File: config.mk
export PLATFORM = ihp-sg13g2
export DESIGN_NAME = mem_access_ctrl_flat
export DESIGN_NICKNAME = d
export VERILOG_FILES = /design/src/rtl/mem_access_ctrl_if.sv /design/src/rtl/mem_access_ctrl.sv /design/src/flat_wrapper.sv
export SDC_FILE = /design/constraint.sdc
export NUM_CORES = 1
export LEC_CHECK = 0
export ABC_AREA = 1
export BUFFER_PORTS_ARGS = -buffer_cell sg13g2_buf_2
export CAP_MARGIN = 20
export CORE_ASPECT_RATIO = 0.5
export CORE_MARGIN = 35
export CORE_UTILIZATION = 55
export CTS_BUF_LIST = sg13g2_buf_16
export DETAILED_ROUTE_END_ITERATION = 10
export PLACE_DENSITY = 0.94
export SLEW_MARGIN = 20
export SYNTH_ARGS = -nofsm -noshare
export SYNTH_HDL_FRONTEND = slang
export SYNTH_SLANG_ARGS = --single-unit
File: constraint.sdc
create_clock -name clk -period 2.7 [get_ports clk]
set_input_delay 0.405 -clock clk [delete_from_list [all_inputs] [get_ports clk]]
set_output_delay 0.405 -clock clk [all_outputs]
set_load 0.01 [all_outputs]
File: src/rtl/mem_access_ctrl_if.sv
// Request/acknowledge bus between the MEM-stage access sequencer and a
// multi-cycle data memory. The sequencer is the master, the memory the slave.
interface mem_access_ctrl_if;
   logic        MemReq;
   logic        MemWe;
   logic [31:0] MemAddr;
   logic [31:0] MemWData;
   logic [31:0] MemRData;
   logic        MemAck;

   modport master (
      output MemReq, MemWe, MemAddr, MemWData,
      input  MemRData, MemAck
   );

   modport slave (
      input  MemReq, MemWe, MemAddr, MemWData,
      output MemRData, MemAck
   );
endinterface

File: src/rtl/mem_access_ctrl.sv
// MEM-stage data-memory access sequencer for the 5-stage RV32I pipeline.
// Latches the EX/MEM access into a req/ack transaction, stalls the pipeline
// until it completes, captures load data and flags misaligned or timed-out
// accesses with a one-cycle MemErr pulse.
module mem_access_ctrl #(
   parameter int TIMEOUT     = 16,
   parameter bit CHECK_ALIGN = 1'b1
) (
   input  logic              clk,
   input  logic              rst,
   input  logic              MemWriteM,
   input  logic [1:0]        ResultSrcM,
   input  logic [31:0]       ALUResultM,
   input  logic [31:0]       WriteDataM,
   mem_access_ctrl_if.master mem,
   output logic              StallMem,
   output logic [31:0]       ReadDataM,
   output logic              MemErr
);

   // Counter must hold 0..TIMEOUT; keep at least one bit when the timeout is disabled.
   localparam int CW = (TIMEOUT > 0) ? $clog2(TIMEOUT + 1) : 1;
   localparam logic [CW-1:0] CNT_LAST = (TIMEOUT > 0) ? CW'(TIMEOUT - 1) : '0;

   typedef enum logic [1:0] {IDLE, BUSY, DONE} state_t;

   state_t        state_reg, state_next;
   logic [CW-1:0] cnt_reg, cnt_next;
   logic          req_reg, req_next;
   logic          we_reg, we_next;
   logic [31:0]   addr_reg, addr_next;
   logic [31:0]   wdata_reg, wdata_next;
   logic [31:0]   rdata_reg, rdata_next;
   logic          err_reg, err_next;

   logic access;
   logic is_load;
   logic misaligned;

   // A store takes priority when both the store and load indications are set.
   assign access     = MemWriteM | (ResultSrcM == 2'b01);
   assign is_load    = ~MemWriteM & (ResultSrcM == 2'b01);
   assign misaligned = CHECK_ALIGN & (ALUResultM[1:0] != 2'b00);

   assign mem.MemReq   = req_reg;
   assign mem.MemWe    = we_reg;
   assign mem.MemAddr  = addr_reg;
   assign mem.MemWData = wdata_reg;
   assign ReadDataM    = rdata_reg;
   assign MemErr       = err_reg;

   // State and registered-output update; reset abandons any access in flight.
   always_ff @(posedge clk) begin
      if (rst) begin
         state_reg <= IDLE;
         cnt_reg   <= '0;
         req_reg   <= 1'b0;
         we_reg    <= 1'b0;
         addr_reg  <= 32'd0;
         wdata_reg <= 32'd0;
         rdata_reg <= 32'd0;
         err_reg   <= 1'b0;
      end else begin
         state_reg <= state_next;
         cnt_reg   <= cnt_next;
         req_reg   <= req_next;
         we_reg    <= we_next;
         addr_reg  <= addr_next;
         wdata_reg <= wdata_next;
         rdata_reg <= rdata_next;
         err_reg   <= err_next;
      end
   end

   // Next-state, next-output and stall decode.
   always_comb begin
      state_next = state_reg;
      cnt_next   = cnt_reg;
      req_next   = req_reg;
      we_next    = we_reg;
      addr_next  = addr_reg;
      wdata_next = wdata_reg;
      rdata_next = rdata_reg;
      err_next   = 1'b0;
      StallMem   = 1'b0;
      case (state_reg)
         IDLE: begin
            if (access) begin
               if (misaligned) begin
                  // Retire as a no-op: no request, no stall, just the error pulse.
                  err_next = 1'b1;
                  if (is_load) begin
                     rdata_next = 32'd0;
                  end
               end else begin
                  StallMem   = 1'b1;
                  addr_next  = ALUResultM;
                  wdata_next = WriteDataM;
                  we_next    = MemWriteM;
                  req_next   = 1'b1;
                  state_next = BUSY;
               end
            end
         end
         BUSY: begin
            StallMem = 1'b1;
            // Ack is tested before the timeout so an ack on the last cycle still succeeds.
            if (mem.MemAck) begin
               req_next   = 1'b0;
               cnt_next   = '0;
               state_next = DONE;
               if (!we_reg) begin
                  rdata_next = mem.MemRData;
               end
            end else if (TIMEOUT != 0) begin
               if (cnt_reg == CNT_LAST) begin
                  req_next   = 1'b0;
                  err_next   = 1'b1;
                  cnt_next   = '0;
                  state_next = DONE;
                  if (!we_reg) begin
                     rdata_next = 32'd0;
                  end
               end else begin
                  cnt_next = cnt_reg + CW'(1);
               end
            end
         end
         DONE: begin
            // Inputs still describe the finished instruction, so they are ignored here.
            cnt_next   = '0;
            state_next = IDLE;
         end
         default: begin
            state_next = IDLE;
         end
      endcase
   end

endmodule

File: src/flat_wrapper.sv
// flat-port wrapper written by rule: the top's interface ports become plain ports
module mem_access_ctrl_flat 
#(
   parameter int TIMEOUT     = 16,
   parameter bit CHECK_ALIGN = 1'b1
)
  (clk, rst, MemWriteM, ResultSrcM, ALUResultM, WriteDataM, StallMem, ReadDataM, MemErr, mem_MemReq, mem_MemWe, mem_MemAddr, mem_MemWData, mem_MemRData, mem_MemAck);
  mem_access_ctrl_if mem_i ();
  input  logic clk;
  input  logic rst;
  input  logic MemWriteM;
  input  logic [1:0] ResultSrcM;
  input  logic [31:0] ALUResultM;
  input  logic [31:0] WriteDataM;
  output logic StallMem;
  output logic [31:0] ReadDataM;
  output logic MemErr;
  output wire logic [$bits(mem_i.MemReq)-1:0] mem_MemReq;
  output wire logic [$bits(mem_i.MemWe)-1:0] mem_MemWe;
  output wire logic [$bits(mem_i.MemAddr)-1:0] mem_MemAddr;
  output wire logic [$bits(mem_i.MemWData)-1:0] mem_MemWData;
  input wire logic [$bits(mem_i.MemRData)-1:0] mem_MemRData;
  input wire logic [$bits(mem_i.MemAck)-1:0] mem_MemAck;
  assign mem_MemReq = mem_i.MemReq;
  assign mem_MemWe = mem_i.MemWe;
  assign mem_MemAddr = mem_i.MemAddr;
  assign mem_MemWData = mem_i.MemWData;
  assign mem_i.MemRData = mem_MemRData;
  assign mem_i.MemAck = mem_MemAck;
  mem_access_ctrl #(.TIMEOUT(TIMEOUT), .CHECK_ALIGN(CHECK_ALIGN)) u_core (.clk(clk), .rst(rst), .MemWriteM(MemWriteM), .ResultSrcM(ResultSrcM), .ALUResultM(ALUResultM), .WriteDataM(WriteDataM), .mem(mem_i), .StallMem(StallMem), .ReadDataM(ReadDataM), .MemErr(MemErr));
endmodule
---- After elaboration in Yosys (flattened, before gate mapping) ----
Index checks and enable logic that the tools add are counted.
storage, ports and cells
  register bits after elaboration ......... 106
  output and inout port bits .............. 100
  word-level logic and storage cells ...... 60
operators by class
  add/sub/neg operators ................... 1
  eq/ne operators ......................... 10
  mux-type cells .......................... 29
  bitwise operators ....................... 4
  reduce and logical (&&, ||, !) cells .... 8
operators by type and width
  operator                                                count
  two-way mux 32 bit                                      7
  case mux 32 bit (2 select lines)                        1
  two-way mux 1 bit                                       10
  two-way mux 5 bit                                       2
  case mux 5 bit (2 select lines)                         1
  two-way mux 2 bit                                       4
  inequality test 2 x 1 -> 1 bit (second input constant)  3
  case mux 1 bit (2 select lines)                         3
  AND reduction 3 bit                                     2
  AND reduction 6 bit                                     1
  nonzero test 2 bit                                      3
  adder 5 x 1 -> 5 bit (second input constant)            1
  equality test 5 x 4 -> 1 bit (second input constant)    1
  equality test 2 x 1 -> 1 bit (second input constant)    2
  inequality test 2 bit (second input constant)           2
  case mux 2 bit (2 select lines)                         1
  AND reduction 4 bit                                     1
  inequality test 3 x 2 -> 1 bit (second input constant)  1
  equality test 2 bit (second input constant)             1
  zero test 2 bit                                         1
  inverter 1 bit                                          2
  bitwise AND 1 bit                                       1
  OR 1 bit                                                1

---- Logic depth before layout (Yosys ltp) ----
Gate-level depths: netlist of the first run.
  depth after elaboration ................. 6
  depth in mapped cells ................... 10

---- Worst setup path after synthesis of the first run ----
Ideal clock, no wire load.
  path type ............................... input to output
  start point ............................. input ResultSrcM[1]
  end point ............................... output StallMem
  arrival time ............................ 1.002 ns
  path slack .............................. 1.293 ns
  stages .................................. 8
  cell sequence ........................... inv_1 a21oi_1 inv_1 nand4_1 buf_1 buf_2 buf_2 nand2_1
between the ends
  longest elaborated chain between the ends .. 4
ends and longest elaborated chain
  item                             line                   text
  from (decl)                      flat_wrapper.sv:12     input logic [1:0] ResultSrcM;
  equality test 2 x 1 -> 1 bit     mem_access_ctrl.sv:41  assign access = MemWriteM | (ResultSrcM == 2'b01);
  OR 1 bit                         mem_access_ctrl.sv:41
  two-way mux 1 bit                mem_access_ctrl.sv:88  if (access) begin
  case mux 1 bit (2 select lines)  mem_access_ctrl.sv:86  case (state_reg)
  to (decl)                        flat_wrapper.sv:15     output logic StallMem;
Every way passes these cells.

---- Final worst setup path of the first run ----
  start point ............................. register u_core.cnt_reg[0]
  end point ............................... register u_core.rdata_reg[3] (netlist: u_core.ReadDataM[3])
between the ends
  longest elaborated chain between the ends .. 3
ends and longest elaborated chain
  item                                             line                    text
  from (decl)                                      mem_access_ctrl.sv:28   logic [CW-1:0] cnt_reg, cnt_next;
  from (signal assigned)                           mem_access_ctrl.sv:65   cnt_reg <= cnt_next;
  equality test 5 x 4 -> 1 bit                     mem_access_ctrl.sv:116  if (cnt_reg == CNT_LAST) begin
  inequality test 3 x 2 -> 1 bit (no source line)  --
  AND reduction 6 bit (no source line)             --
  to (signal assigned)                             mem_access_ctrl.sv:70   rdata_reg <= rdata_next;
  to (decl)                                        mem_access_ctrl.sv:33   logic [31:0] rdata_reg, rdata_next;
Every way passes these cells.
A chain may end at the register's enable or synchronous reset.

==> metrics.yaml, run 1 <==
status: "complete, but fails checks"
violations: "fanout limit"
slew_viol_final: 0
die_y_um: 161.3
syn_area_mm2: 0.009166
crit_path_start_kind: "register"
finClkSkew_ns: 0.005339
io_pins: 202
syn_inst: 559
chipWidth_um: 252.6
io_buffers: 201
viasPerCell: 5.399
routed_wl_mm: 25.30
final_antenna_net_count: 0
taps: 0
grt_overflow_total: 0
irDropWorstVdd_v: 0.005519
hp-class: "register to register"
start_util_pct: 57.80
ys_types: 24
cts_buffer_depth: 2
seq_area_frac_synth_pct: 56.65
n_antenna_cell: 0
first_pass_iters: 6
dp_hpwl_mm: 20.62
worstSetupPathType: "register to register"
synthTopCellsByCount: "dfrbpq_1, inv_1, a21oi_1, nand2_1, o21ai_1"
final_core_util_pct: 79.32
clkTransAtPathRegs_ns: 0.03
p_leak_uw: 0.3040
p_switching_uw: 696.1
timing.fmax_ghz: 0.5980
grt_use_total_pct: 7.973
multi_input_area_mm2: 0.003137
fin_tns_setup_ns: 0
cts-buffers-inserted: 17
synth_top_area_share_pct: 56.65
pwr-share-comb_pct: 9.9
tightest_slew_ns: 0.3081
slew_headroom_pct: 87.71
synth_flop_cell: "dfrbpq_1"
vias: 4881
fin_crit_sh_pct: 61.93
required_ns: 2.79
grt_pass1_vias: 4832
regArea_mm2: 0.005193
min_period_ns: 1.672
drc_errors: 0
ys_ff_latch: 106
rows: 23
cts_resized: 0
layout.nets: 1002
die-area_mm2: 0.04074
coreArea_mm2: 0.01586
p_int_uw: 3348
cts.sinks: 106
area_growth_pct: 37.23
antenna_found_initial: 0
p_clk_share_pct: 33.7
clk_latency_ns: 0.22
hold_violations: 0
setup_violations: 0
synth_top_cell_by_area: "dfrbpq_1"
nFillCells: 629
yosysMostFrequentCell: "dfrbpq_1"
wl_per_cell_um: 27.99
fanout_violations: 1
rsz0062_at_grt: "false"
worstPathMaxFanout: 8
yosysWarningCount: 1
grt_max_degree: 17
synthTopCellsByArea: "dfrbpq_1, a21oi_1, o21ai_1"
cap_violations: 0
reg2reg_slack_ns: 1.03
cts_root_buf: "buf_16"
hold_buffers: 0
grt_pass1_wl_mm: 36.59
cellPowerDensity_mw_per_mm2: 321.5
drtIter0Drc: 435
endpoint_kind: "register"
crit_arrival_ns: 1.76
cts_tree: "built"
switching_share_pct: 17.21
drive_gt1_share_pct: 28.87
syn_avg_cell_area_um2: 16.40
post-cts-setup-buffer-count: 0
seq_power_share_pct: 56.4
place.gp.congestion: 0.5476
cts-htree-levels: 4
critical path: stages (launching register included):
cell and delay (ns):
dfrbpq_1 0.22, nand2_2 0.09, nor2_2 0.11, nand3_1 0.11, nand2_1 0.13, nand3_1 0.28, buf_1 0.23, buf_1 0.21
nand2b_2 0.05, nor2b_1 0.10
placed cells by master (no fill, tap or decap):
cell type	synthesis	routed
a221oi_1	1	1
and3_1	2	2
a21oi_1	68	68
a22oi_1	2	2
o21ai_1	67	67
nand2_1	68	68
inv_2	1	1
nor3_1	2	2
nor2_2	4	4
inv_4	1	1
nand2b_2	30	30
nand2_2	3	3
buf_1	24	56
buf_16	0	17
nor2b_1	33	33
nand4_1	33	33
dfrbpq_1	106	106
nor2_1	12	12
nand2b_1	5	5
nand3_1	4	4
buf_2	15	205
inv_1	72	78
tiehi	1	106
power groups by stage:
stage | Combinational (uW) | Clock (uW) | Sequential [uW]
floorplan | 200 | 0 | 2310
global placement | 379 | 0 | 2290
detailed placement | 392 | 0 | 2300
CTS | 397 | 1380 | 2280
global route | 438 | 1430 | 2290
finish | 398 | 1360 | 2280
per-stage QoR:
step           hold WS [ns]  instance area [um2]  setup slack [ns]  power [uW]  std cells
2_1_floorplan        0.2546                 9928             1.293        2510        664
3_3_place_gp         0.2683                11780            0.9674        2674        881
3_5_place_dp         0.2736                11780            0.9275        2690        881
4_1_cts              0.2851                12580             1.051        4061        904
5_1_grt              0.2966                12580            0.9212        4160        904
6_report             0.2830                12580             1.028        4045        904
metal layers:
layer	wire length, um	global-route usage, %	vias to the layer above
Metal3	8578	9.924	179
Metal2	15340	23.26	2228
Metal1	-	-	2474
Metal4	1387	0.2625	0
Metal5	0	0	-
area by class of cell:
type                            instances  area share (%)
Sequential cell                       106           41.28
Multi-Input combinational cell        334           24.94
Timing Repair Buffer                  261           18.02
Clock buffer                           17           6.130
Tie cell                              106           6.116
Inverter                               74           3.260
Clock inverter                          6          0.2596
logic make-up after synthesis:
logic type / after synthesis / share of synthesized area [%]
buffers and inverters: 118 / 9.046
other: 1 / 0.07918
AOI/OAI and AO/OA: 138 / 13.76
DFF: 106 / 56.65
and+or+nand+nor: 196 / 20.47
path summary, 6_finish.rpt:
check,start,to,cells past startpoint
worst max-delay path,u_core.cnt_reg[0],u_core.ReadDataM[3],9
worst min register to register,u_core.mem.MemAddr[0],u_core.mem.MemAddr[0],1
worst max register to register,u_core.cnt_reg[0],u_core.ReadDataM[3],9
worst min-delay path,u_core.mem.MemAddr[0],u_core.mem.MemAddr[0],1
Power figures use the tool's default switching activity.
==> inputs of run 2 (changes only) <==
Settings changed: CORE_UTILIZATION 55 to 46, PLACE_DENSITY 0.94 to 0.84.
Clock period 2.7 ns to 1.4 ns, I/O delays scaled along.
==> metrics.yaml, run 2 (synthesized netlist as in run 1, its figures left out) <==
drive_gt1_share_pct: 29.25  # was 28.87%
n_antenna_cell: 0  # unchanged
cts_tree: "built"  # unchanged
drc_errors: 0  # unchanged
fanout_violations: 1  # unchanged
status: "complete, but fails checks"  # unchanged
viasPerCell: 5.239  # was 5.399
p_leak_uw: 0.4614  # was 0.3040 uW
wl_per_cell_um: 27.33  # was 27.99 um
fin_crit_sh_pct: 92.93  # was 61.93%
vias: 4836  # was 4,881
worstSetupPathType: "register to register"  # unchanged
grt_max_degree: 17  # unchanged
post-cts-setup-buffer-count: 0  # unchanged
place.gp.congestion: 0.5217  # was 0.5476
finClkSkew_ns: 0.006115  # was 0.005339 ns
grtUsagemetal3_pct: 8.479  # was 9.924%
nFillCells: 935  # was 629
metal4_usage_pct: 0.2710  # was 0.2625%
final_antenna_net_count: 0  # unchanged
antenna_found_initial: 0  # unchanged
r2r_start: "u_core.cnt_reg[1]"  # was u_core.cnt_reg[0]
die-area_mm2: 0.04579  # was 0.04074 mm2
grt_use_total_pct: 7.111  # was 7.973%
irDropWorstVdd_v: 0.01133  # was 0.005519 V
final_area_mm2: 0.01279  # was 0.01258 mm2
min_period_ns: 1.301  # was 1.672 ns
cts_root_buf: "buf_16"  # unchanged
taps: 0  # unchanged
endpoint_kind: "register"  # unchanged
grt_pass1_vias: 4792  # was 4,832
io_buffers: 201  # unchanged
slew_viol_final: 0  # unchanged
final_cell_mix: "buf_2, dfrbpq_1, tiehi"  # unchanged
hold_violations: 0  # unchanged
routed_wl_mm: 25.22  # was 25.30 mm
crit_arrival_ns: 1.40  # was 1.76 ns
hp-class: "input port to register"  # was register to register
final_common_cell: "buf_2"  # unchanged
cellPowerDensity_mw_per_mm2: 610.7  # was 321.5 mW/mm2
required_ns: 1.50  # was 2.79 ns
cts_buffer_depth: 2  # unchanged
tightest_slew_ns: 0.1957  # was 0.3081 ns
violations: "fanout limit"  # unchanged
io_pins: 202  # unchanged
grt_overflow_total: 0  # unchanged
drtIter0Drc: 367  # was 435
fin_tns_setup_ns: 0  # unchanged
reg2reg_slack_ns: 0.1  # was 1.03 ns
busiest_layer: "Metal2"  # unchanged
clkTransAtPathRegs_ns: 0.03  # about the same
grt_pass1_wl_mm: 36.28  # was 36.59 mm
crit_path_start_kind: "register"  # unchanged
chipWidth_um: 269.6  # was 252.6 um
whs_endpoint: "u_core.state_reg[0]"  # was u_core.mem.MemAddr[0]
rsz0062_at_grt: "true"  # was false
placed_cell_area_mm2: 0.01198  # was 0.01178 mm2
clk_latency_ns: 0.22  # about the same
first_pass_iters: 4  # was 6
rr_worst_depth: 9  # unchanged
cts.sinks: 106  # unchanged
metal4WireLength_mm: 1.131  # was 1.387 mm
dp_hpwl_mm: 21.41  # was 20.62 mm
die_y_um: 169.8  # was 161.3 um
cts-htree-levels: 4  # unchanged
cap_violations: 0  # unchanged
worstPathMaxFanout: 8  # unchanged
coreArea_mm2: 0.01882  # was 0.01586 mm2
hold_buffers: 0  # unchanged
min_from: "rst"  # was u_core.mem.MemAddr[0]
slew_headroom_pct: 92.19  # was 87.71%
metal3WireLength_mm: 8.095  # was 8.578 mm
drt-metal2-wl_mm: 15.99  # was 15.34 mm
worstReg2RegEnd: "u_core.ReadDataM[19]"  # was u_core.ReadDataM[3]
setup_violations: 0  # unchanged
rows: 25  # was 23
timing.fmax_ghz: 0.7686  # was 0.5980 GHz
cts-buffers-inserted: 17  # unchanged
whs_ns: 0.1414  # was 0.2830 ns
area_growth_pct: 39.51  # was 37.23%
layout.nets: 1021  # was 1,002
holdPathStages: 2  # was 1
start_util_pct: 48.69  # was 57.80%
use_metal2_pct: 21.15  # was 23.26%
## run 2: how the worst max path moves through the flow
| stage | startpoint | slack (ns) | to | cells after the start |
|---|---|---|---|---|
| final | u_core.cnt_reg[1] | 0.1 | u_core.ReadDataM[19] | 9 |
| after global routing | u_core.cnt_reg[0] | -0.003 | u_core.ReadDataM[19] | 9 |
| after CTS | u_core.state_reg[0] | 0.09 | StallMem | 6 |
| after detailed placement | ResultSrcM[1] | 0.10 | u_core.mem.MemAddr[16] | 9 |
| after global placement | u_core.cnt_reg[0] | 0.16 | u_core.ReadDataM[25] | 9 |
| after floorplan | u_core.cnt_reg[0] | 0.34 | u_core.ReadDataM[24] | 10 |
## run 2: area by class of cell
cell class	instances	area [um2]	share of cell area, %
clock buffer	17	771.1	6.030
tie	106	769.3	6.016
inverter	74	410.1	3.207
multi-input combinational	334	3137	24.53
clock inverter	6	32.66	0.2554
sequential	106	5193	40.61
timing repair buffer	280	2475	19.35
## run 2: critical path: stages, from the launching register on
cell      delay (ns)
dfrbpq_1        0.21
nand2_2         0.09
nor2_2          0.10
nand3_1         0.12
nand2_1         0.07
buf_1           0.17
buf_1           0.18
nand4_1         0.13
nand2_1         0.07
nor2b_1         0.05
## run 2: per-layer routing
metal	part of all wire, %	vias to the layer above
Metal1	-	2518
Metal2	63	2155
Metal3	32	155
Metal4	4.5	8
Metal5	0.032	-
## run 2: report_power, final
group	internal, uW	switching (uW)
clock network	1760	861
registers	4340	58.6
logic	374	413
total	6480	1330
## run 2: per-stage QoR
stage	utilization (%)	power (uW)	worst slack (ns)	cells
floorplan	-	4841	0.3429	664
finish	67.93	7810	0.09897	923
global route	67.93	8059	-0.003134	923
detailed placement	63.64	5217	0.1045	900
global placement	63.64	5188	0.1606	900
CTS	67.91	7863	0.08887	923
## run 2: timing repair
item	in CTS	in global routing
endpoints found under the setup margin	0	6
gates resized for setup	0	2
endpoints found under the hold margin	0	0
